`src/rtl/serial_tx.sv`:
```
// Parallel-to-serial frame transmitter: start bit, LSB-first payload, optional even
// parity, stop bit. Every output comes from a flop; the FSM state is exposed for debug.
module serial_tx #(
    parameter int DATA_W       = 8,
    parameter int CLKS_PER_BIT = 4,
    parameter int PARITY_EN    = 0
) (
    input  logic              clk,
    input  logic              rst_n,
    input  logic [DATA_W-1:0] data_in,
    input  logic              load,
    output logic              ready,
    output logic              out,
    output logic              busy,
    output logic              done,
    output logic [2:0]        o_dbg_state
);

    localparam int TW = (CLKS_PER_BIT > 1) ? $clog2(CLKS_PER_BIT) : 1;
    localparam int IW = (DATA_W > 1) ? $clog2(DATA_W) : 1;
    localparam logic [TW-1:0] T_LAST = TW'(CLKS_PER_BIT - 1);
    localparam logic [IW-1:0] I_LAST = IW'(DATA_W - 1);

    typedef enum logic [2:0] {
        IDLE   = 3'd0,
        START  = 3'd1,
        DATA   = 3'd2,
        PARITY = 3'd3,
        STOP   = 3'd4
    } state_t;

    // Handshake: a word is taken on any posedge where load=1 and ready=1; ready is
    // high only in IDLE, so load is ignored for the whole frame.
    state_t            r_state;
    logic [TW-1:0]     r_timer;
    logic [IW-1:0]     r_idx;
    logic [DATA_W-1:0] r_shift;
    logic              r_par;
    logic              r_out;
    logic              r_ready;
    logic              r_busy;
    logic              r_done;

    state_t            w_state_nxt;
    logic [TW-1:0]     w_timer_nxt;
    logic [IW-1:0]     w_idx_nxt;
    logic [DATA_W-1:0] w_shift_nxt;
    logic              w_par_nxt;
    logic              w_done_nxt;
    logic              w_out_nxt;
    logic              w_bit_end;

    assign w_bit_end = (r_timer == T_LAST);

    always_comb begin
        w_state_nxt = r_state;
        w_timer_nxt = w_bit_end ? '0 : r_timer + TW'(1);
        w_idx_nxt   = r_idx;
        w_shift_nxt = r_shift;
        w_par_nxt   = r_par;
        w_done_nxt  = 1'b0;

        case (r_state)
            IDLE: begin
                w_timer_nxt = '0;
                if (load) begin
                    w_state_nxt = START;
                    w_shift_nxt = data_in;
                    w_par_nxt   = ^data_in;
                end
            end
            START: begin
                if (w_bit_end) begin
                    w_state_nxt = DATA;
                    w_idx_nxt   = '0;
                end
            end
            DATA: begin
                if (w_bit_end) begin
                    if (r_idx == I_LAST) begin
                        w_state_nxt = (PARITY_EN != 0) ? PARITY : STOP;
                    end else begin
                        w_idx_nxt   = r_idx + IW'(1);
                        w_shift_nxt = r_shift >> 1;
                    end
                end
            end
            PARITY: begin
                if (w_bit_end) w_state_nxt = STOP;
            end
            STOP: begin
                if (w_bit_end) begin
                    w_state_nxt = IDLE;
                    w_done_nxt  = 1'b1;
                end
            end
            default: w_state_nxt = IDLE;
        endcase

        // Line level is precomputed from the next state so it can be registered.
        case (w_state_nxt)
            START:   w_out_nxt = 1'b0;
            DATA:    w_out_nxt = w_shift_nxt[0];
            PARITY:  w_out_nxt = w_par_nxt;
            default: w_out_nxt = 1'b1;
        endcase
    end

    always_ff @(posedge clk or negedge rst_n) begin
        if (!rst_n) begin
            r_state <= IDLE;
            r_timer <= '0;
            r_idx   <= '0;
            r_shift <= '0;
            r_par   <= 1'b0;
            r_out   <= 1'b1;
            r_ready <= 1'b1;
            r_busy  <= 1'b0;
            r_done  <= 1'b0;
        end else begin
            r_state <= w_state_nxt;
            r_timer <= w_timer_nxt;
            r_idx   <= w_idx_nxt;
            r_shift <= w_shift_nxt;
            r_par   <= w_par_nxt;
            r_out   <= w_out_nxt;
            r_ready <= (w_state_nxt == IDLE);
            r_busy  <= (w_state_nxt != IDLE);
            r_done  <= w_done_nxt;
        end
    end

    assign ready       = r_ready;
    assign out         = r_out;
    assign busy        = r_busy;
    assign done        = r_done;
    assign o_dbg_state = r_state;

endmodule
```
`config.mk`:
```
export PLATFORM = ihp-sg13g2
export DESIGN_NAME = serial_tx
export DESIGN_NICKNAME = d
export VERILOG_FILES = /design/src/rtl/serial_tx.sv
export SDC_FILE = /design/constraint.sdc
export NUM_CORES = 1
export LEC_CHECK = 0
export ABC_AREA = 1
export BUFFER_PORTS_ARGS = -buffer_cell sg13g2_buf_1
export CAP_MARGIN = 5
export CORE_AREA = 25 25 95 98
export CTS_BUF_LIST = sg13g2_buf_4 sg13g2_buf_8
export CTS_CLUSTER_SIZE = 5
export DETAILED_ROUTE_END_ITERATION = 12
export DIE_AREA = 0 0 120 123
export PLACE_DENSITY = 0.65
export SLEW_MARGIN = 20
export SYNTH_ARGS = -nofsm -noshare
export SYNTH_HDL_FRONTEND = slang
export SYNTH_SLANG_ARGS = --single-unit
```
`constraint.sdc`:
```
create_clock -name clk -period 1.1 [get_ports clk]
set_input_delay 0.11 -clock clk [delete_from_list [all_inputs] [get_ports clk]]
set_output_delay 0.11 -clock clk [all_outputs]
set_load 0.05 [all_outputs]
```
==> results of run 1 <==
-- sequential cells by signal, indices dropped and copies added (netlist names) --
| name | count |
|---|---|
| r_idx | 3 |
| r_par | 1 |
| done | 1 |
| o_dbg_state | 3 |
| r_timer | 2 |
| ready | 1 |
| r_shift | 8 |
| busy | 1 |
| out | 1 |
-- stage by stage --
stage / worst slack (ps) / setup TNS, ps / hold WS, ps
after floorplan: 2.57 / 0 / 207
after global placement: -8.03 / -8.03 / 258
after detailed placement: -4.62 / -4.62 / 261
after CTS: 8.10 / 0 / 145
after global routing: -26.9 / -26.9 / 152
final: 71.3 / 0 / 146
-- worst paths after layout --
| kind | endpoint | depth (start not counted) | from | slack, ps |
|---|---|---|---|---|
| max in group asynchronous | r_par$_DFF_PN0_ | 2 | rst_n | 660 |
| min reg2reg | r_timer[0]$_DFF_PN0_ | 1 | r_timer[0]$_DFF_PN0_ | 290 |
| max | out$_DFF_PN1_ | 8 | o_dbg_state[0]$_DFF_PN0_ | 70 |
| min | r_shift[7]$_DFFE_PN0P_ | 3 | data_in[7] | 150 |
| min in group asynchronous | r_shift[6]$_DFFE_PN0P_ | 1 | rst_n | 230 |
| max reg2reg | out$_DFF_PN1_ | 8 | o_dbg_state[0]$_DFF_PN0_ | 70 |
-- critical path, stage by stage, from the launching register on --
cell and delay, ps:
dfrbpq_1 240, nor3_2 160, buf_1 130, nor2b_1 50
o21ai_1 110, nand2_2 90, nand2b_2 40, nand2_2 50
a21oi_2 50
-- layout by cell type, fill, tap and decap left out --
cell type  netlist  layout
buf_1            0      21
dfrbpq_1        21      20
inv_1           15      18
nand2_1         14      12
o21ai_1          8       8
nand2_2          5       7
nand3_1          7       7
a22oi_1          6       6
buf_4            0       6
a21oi_1          5       5
xnor2_1          5       5
nor2_1           6       5
nand2b_1         4       4
xor2_1           4       4
buf_2            0       3
inv_2            2       2
nor3_1           2       2
nand2b_2         2       2
nor2_2           0       1
nor2b_2          1       1
inv_4            1       1
nor3_2           1       1
nor4_2           0       1
nand4_1          1       1
or2_1            1       1
nor2b_1          1       1
a21oi_2          1       1
nor4_1           2       1
dfrbpq_2         0       1
-- power by group through the flow --
stage | Sequential (mW) | Clock (mW) | Combinational, mW
CTS | 1.64 | 0.355 | 0.859
global placement | 1.64 | 0 | 0.839
detailed placement | 1.65 | 0 | 0.855
finish | 1.65 | 0.346 | 0.865
floorplan | 1.71 | 0 | 0.579
global route | 1.68 | 0.390 | 0.986
-- routing by layer --
| metal | share of wire [%] | track usage [%] | routed length, um | up-vias |
|---|---|---|---|---|
| Metal5 | 0 | 0 | 0 | - |
| Metal4 | 3.0 | 0 | 99 | 0 |
| Metal3 | 46 | 5.65 | 1530 | 25 |
| Metal2 | 51 | 7.70 | 1720 | 350 |
| Metal1 | - | - | - | 456 |
-- what timing repair did --
item	in CTS	in global routing
setup endpoints to repair	1	14
resized for setup	1	4
setup buffers	0	2
pin swaps	0	1
-- final cells by class --
type	instances	area share (%)
sequential	21	46.9
multi-input combinational	76	35.3
timing repair buffer	25	8.84
inverter	18	4.87
clock buffer	5	3.30
clock inverter	3	0.743
-- kinds of logic after synthesis --
kind of cell	synth area share [%]
simple gates	22.3
compound gates	10.3
xor+xnor	6.83
buf+inv	6.83
flops	53.8
==> results.toml, run 1 <==
[timing]
hold_violations = 0
rsz0062_at_grt = "yes"
relSlewSlack_pct = 91.1
drv_slew = 0
setup_viol = 0
max_freq_ghz = 0.972
drv_fanout = 0
finalCritPeriodShare_pct = 93.5
worst-slew-pin-transition_ps = 222
layout_min_cycle_time_ps = 1030
skew_ps = 5.77

[clock_network]
cts_tree = "built"
htreeDepth = 2
clock-root-buffer = "buf_4"
cts_buffer_depth = 2
cts_buffers = 5
clk_pin_slew_worst_paths_ps = 40
cts_hold_buf = 0
clk_latency_ps = 190
cts_sinks = 21

[grt]
grt_max_degree = 9
grt_pass1_wl_mm = 5.40
grt_pass1_vias = 864
overflow = 0
grt_use_total_pct = 3.29
antenna_found_initial = 0

[placed_design]
placed_area_um2 = 2060
dp_hpwl_mm = 2.67
dp.cells = 138
io_buffers = 17
routabilityCongestion = 0.513

[cells_and_area]
fill_cells = 299
seqCellArea_um2 = 1030
fin_area_um2 = 2200
fin_util_pct = 46.7
syn2layout_area_growth_pct = 14.8
diodes = 0
final_cells = 148
multi_input_area_um2 = 777
nets = 158
drive_gt1_share_pct = 18.2

[pwr]
switching_share_pct = 30.5
total_power_mw = 2.86
power_leakage_nw = 164
pwr-share-seq_pct = 57.7
comb_power_share_pct = 30.2
irDropWorstVdd_mv = 12.7
power_switching_mw = 0.872
powerDensity_nw_per_um2 = 1300
pwr-share-clk_pct = 12.1
p_int_mw = 1.99

[min_path]
min_path_type = "input pin to flip-flop"

[yosys]
seq_area_frac_synth_pct = 53.8
synth_cell_type_count = 24
synth_nets = 127
syn_inst = 116
yosysTopAreaCellShare_pct = 53.8
netlist_top_cells_count = "dfrbpq_1, inv_1, nand2_1"
yosysTopAreaCell = "dfrbpq_1"
yosys_warnings = 1
synth_area_um2 = 1910
synth.avg_cell_area_um2 = 16.5
synth.most_common_cell = "dfrbpq_1"
ys.flop_type = "dfrbpq_1"
synth_area_leaders = "dfrbpq_1, nand2_1, inv_1"
ys_seq_elements = 21

[setup_path]
cp.arrival_ps = 1100
worstPathRequired_ps = 1170
startpoint_type = "flip-flop"
crit_type = "flip-flop to flip-flop"
crit_fanout = 6
endpoint_kind = "flip-flop"

[route]
drt_iter0_markers = 60
post-route-drc-count = 0
via_count = 831
first_pass_iters = 4
drt.antenna.violating_nets = 0
drt_wl_total_mm = 3.35
via_per_inst = 5.61
post_drt_wl_per_cell_um = 22.6

[job]
drv_cap = 0

[die]
initial_utilization_pct = 40.7
nWellTaps = 0
placementRows = 18
ios = 18
die_x_um = 120
dieHeight_um = 123
fp.dieArea_um2 = 14800
core_region_area_um2 = 4700

[run_status]
outcome = "completed"
Power figures use the tool's default switching activity.
==> run 2: changes to the inputs <==
ABC_AREA = not set   (was 1)
CORE_AREA = 18 18 87 90   (was 25 25 95 98)
DIE_AREA = 0 0 105 108   (was 0 0 120 123)
PLACE_DENSITY = 0.66   (was 0.65)
==> results.toml, run 2 <==
[run_status]
outcome = "completed"

[pwr]
total_power_mw = 2.69
switching_share_pct = 28.6
pwr-share-clk_pct = 12.9
power_switching_mw = 0.770
pwr-share-seq_pct = 57.7
irDropWorstVdd_mv = 12.8
p_int_mw = 1.92
comb_power_share_pct = 29.4
power_leakage_nw = 166
powerDensity_nw_per_um2 = 1260

[route]
via_per_inst = 5.89
first_pass_iters = 4
drt_iter0_markers = 47
post-route-drc-count = 0
post_drt_wl_per_cell_um = 22.2
via_count = 819
drt.antenna.violating_nets = 0
drt_wl_total_mm = 3.08

[grt]
use_metal2_pct = 9.58
grt_pass1_wl_mm = 5.00
use_metal4_pct = 0
grt_pass1_vias = 833
overflow = 0
grt_max_degree = 9
grt_use_metal3_pct = 7.07
busiest_layer = "Metal2"
grt_use_total_pct = 4.11
antenna_found_initial = 0

[clock_network]
cts_hold_buf = 0
clk_latency_ps = 190
cts_sinks = 21
cts_tree = "built"
cts_buffers = 5
cts_buffer_depth = 2
clk_pin_slew_worst_paths_ps = 50
htreeDepth = 2
clock-root-buffer = "buf_4"

[placed_design]
placed_area_um2 = 2020
dp_hpwl_mm = 2.42
routabilityCongestion = 0.497
dp_slack_ps = 66.8
io_buffers = 17

[job]
drv_cap = 0

[setup_path]
max_stage_delay_ps = 220
crit_chain = "and3_1 > nor4_2 > buf_2 > a22oi_1 > nand3b_1 > a21oi_1"
crit_fanout = 5
crit_type = "flip-flop to flip-flop"
cp.arrival_ps = 1080
endpoint_kind = "flip-flop"
worstPathRequired_ps = 1170
slowest_stage = "dfrbpq_1"
ff2ff_path_depth = 6
reg2reg_slack_ps = 80
startpoint_type = "flip-flop"

[cells_and_area]
diodes = 0
final_common_cell = "buf_1"
largest_register_ffs = 8
syn2layout_area_growth_pct = 13.5
fin_area_um2 = 2140
nets = 149
largest-register = "r_shift"
drive_gt1_share_pct = 14.4
layout_common_cells = "buf_1, dfrbpq_1, nand2_1"

[die]
placementRows = 18
die_x_um = 105
dieHeight_um = 108
ios = 18
initial_utilization_pct = 40.4
fp.dieArea_um2 = 11300
core_region_area_um2 = 4670
nWellTaps = 0

[timing]
worst-slew-pin-transition_ps = 219
setup_slack_ps = 82.1
drv_fanout = 0
finalCritPeriodShare_pct = 92.5
rsz0062_at_grt = "no"
skew_ps = 6.98
hold_slack_ps = 95.9
layout_min_cycle_time_ps = 1020
drv_slew = 0
hold_violations = 0
setup_tns_ps = 0
relSlewSlack_pct = 91.2
setup_viol = 0
max_freq_ghz = 0.982

[yosys]
netlist_top_cells_count = "dfrbpq_1, nand2_1, a22oi_1, xnor2_1, inv_1"
synth_area_leaders = "dfrbpq_1, nand2_1, xnor2_1"
seq_area_frac_synth_pct = 54.6
syn_inst = 107
synth.avg_cell_area_um2 = 17.6
ys.flop_type = "dfrbpq_1"
yosysTopAreaCellShare_pct = 54.6
synth_cell_type_count = 24
synth_area_um2 = 1890
synth.most_common_cell = "dfrbpq_1"
ys_seq_elements = 21
synth_nets = 118
yosysTopAreaCell = "dfrbpq_1"
yosys_warnings = 1

[min_path]
whs_path_depth = 3
min_path_type = "input pin to flip-flop"
[run 2: power by group through the flow]
stage	Combinational [mW]	Sequential (mW)	Clock (mW)
6_report	0.791	1.56	0.347
5_1_grt	0.878	1.58	0.394
4_1_cts	0.790	1.56	0.359
3_5_place_dp	0.784	1.57	0
3_3_place_gp	0.767	1.56	0
2_1_floorplan	0.580	1.63	0
[run 2: cell families (layout without fill, tap and decap cells)]
family / after synthesis / after routing / share of synthesized area (%)
and+or+nand+nor: 47 / 47 / 23.1
DFF: 21 / 21 / 54.6
xor gates and xnor gates: 8 / 8 / 6.16
AOI/OAI and AO/OA: 20 / 20 / 10.9
buffers and inverters: 11 / 43 / 5.29
[run 2: worst paths after layout]
path | startpoint | endpoint
min in group asynchronous | rst_n | r_shift[3]$_DFFE_PN0P_
worst min register to register | r_shift[2]$_DFFE_PN0P_ | r_shift[2]$_DFFE_PN0P_
max in group asynchronous | rst_n | busy$_DFF_PN0_
worst max register to register | r_idx[1]$_DFFE_PN0P_ | out$_DFF_PN1_
worst max-delay path | r_idx[1]$_DFFE_PN0P_ | out$_DFF_PN1_
worst min-delay path | data_in[7] | r_shift[7]$_DFFE_PN0P_
[run 2: cell type report]
cell class / instances / area [um2]
clock inverter: 3 / 16.3
multi-input combinational: 75 / 766
sequential: 21 / 1030
inverter: 7 / 39.9
clock buffer: 5 / 72.6
fill: 289 / 2530
timing repair buffer: 28 / 210
[run 2: stage by stage]
step / cells / util (%)
global route: 139 / 45.8
detailed placement: 129 / 43.4
finish: 139 / 45.8
CTS: 137 / 45.3
floorplan: 107 / -
global placement: 129 / 43.4
[run 2: worst max-delay path: cells and delay by family (launching register included)]
family / cells / cell delay, ps
and+or+nand+nor: 3 / 360
DFF: 1 / 220
AOI/OAI and AO/OA: 2 / 200
buffers and inverters: 1 / 110
[run 2: routing by layer]
layer	part of all wire, %	wire length [um]
Metal5	0.39	12
Metal4	1.2	36
Metal3	48	1490
Metal2	50	1540
[run 2: timing repair]
action                                  in CTS  in global routing
setup buffers                                0                  2
endpoints found under the setup margin       0                  8
gates resized for setup                      0                  2
endpoints found under the hold margin        0                  0
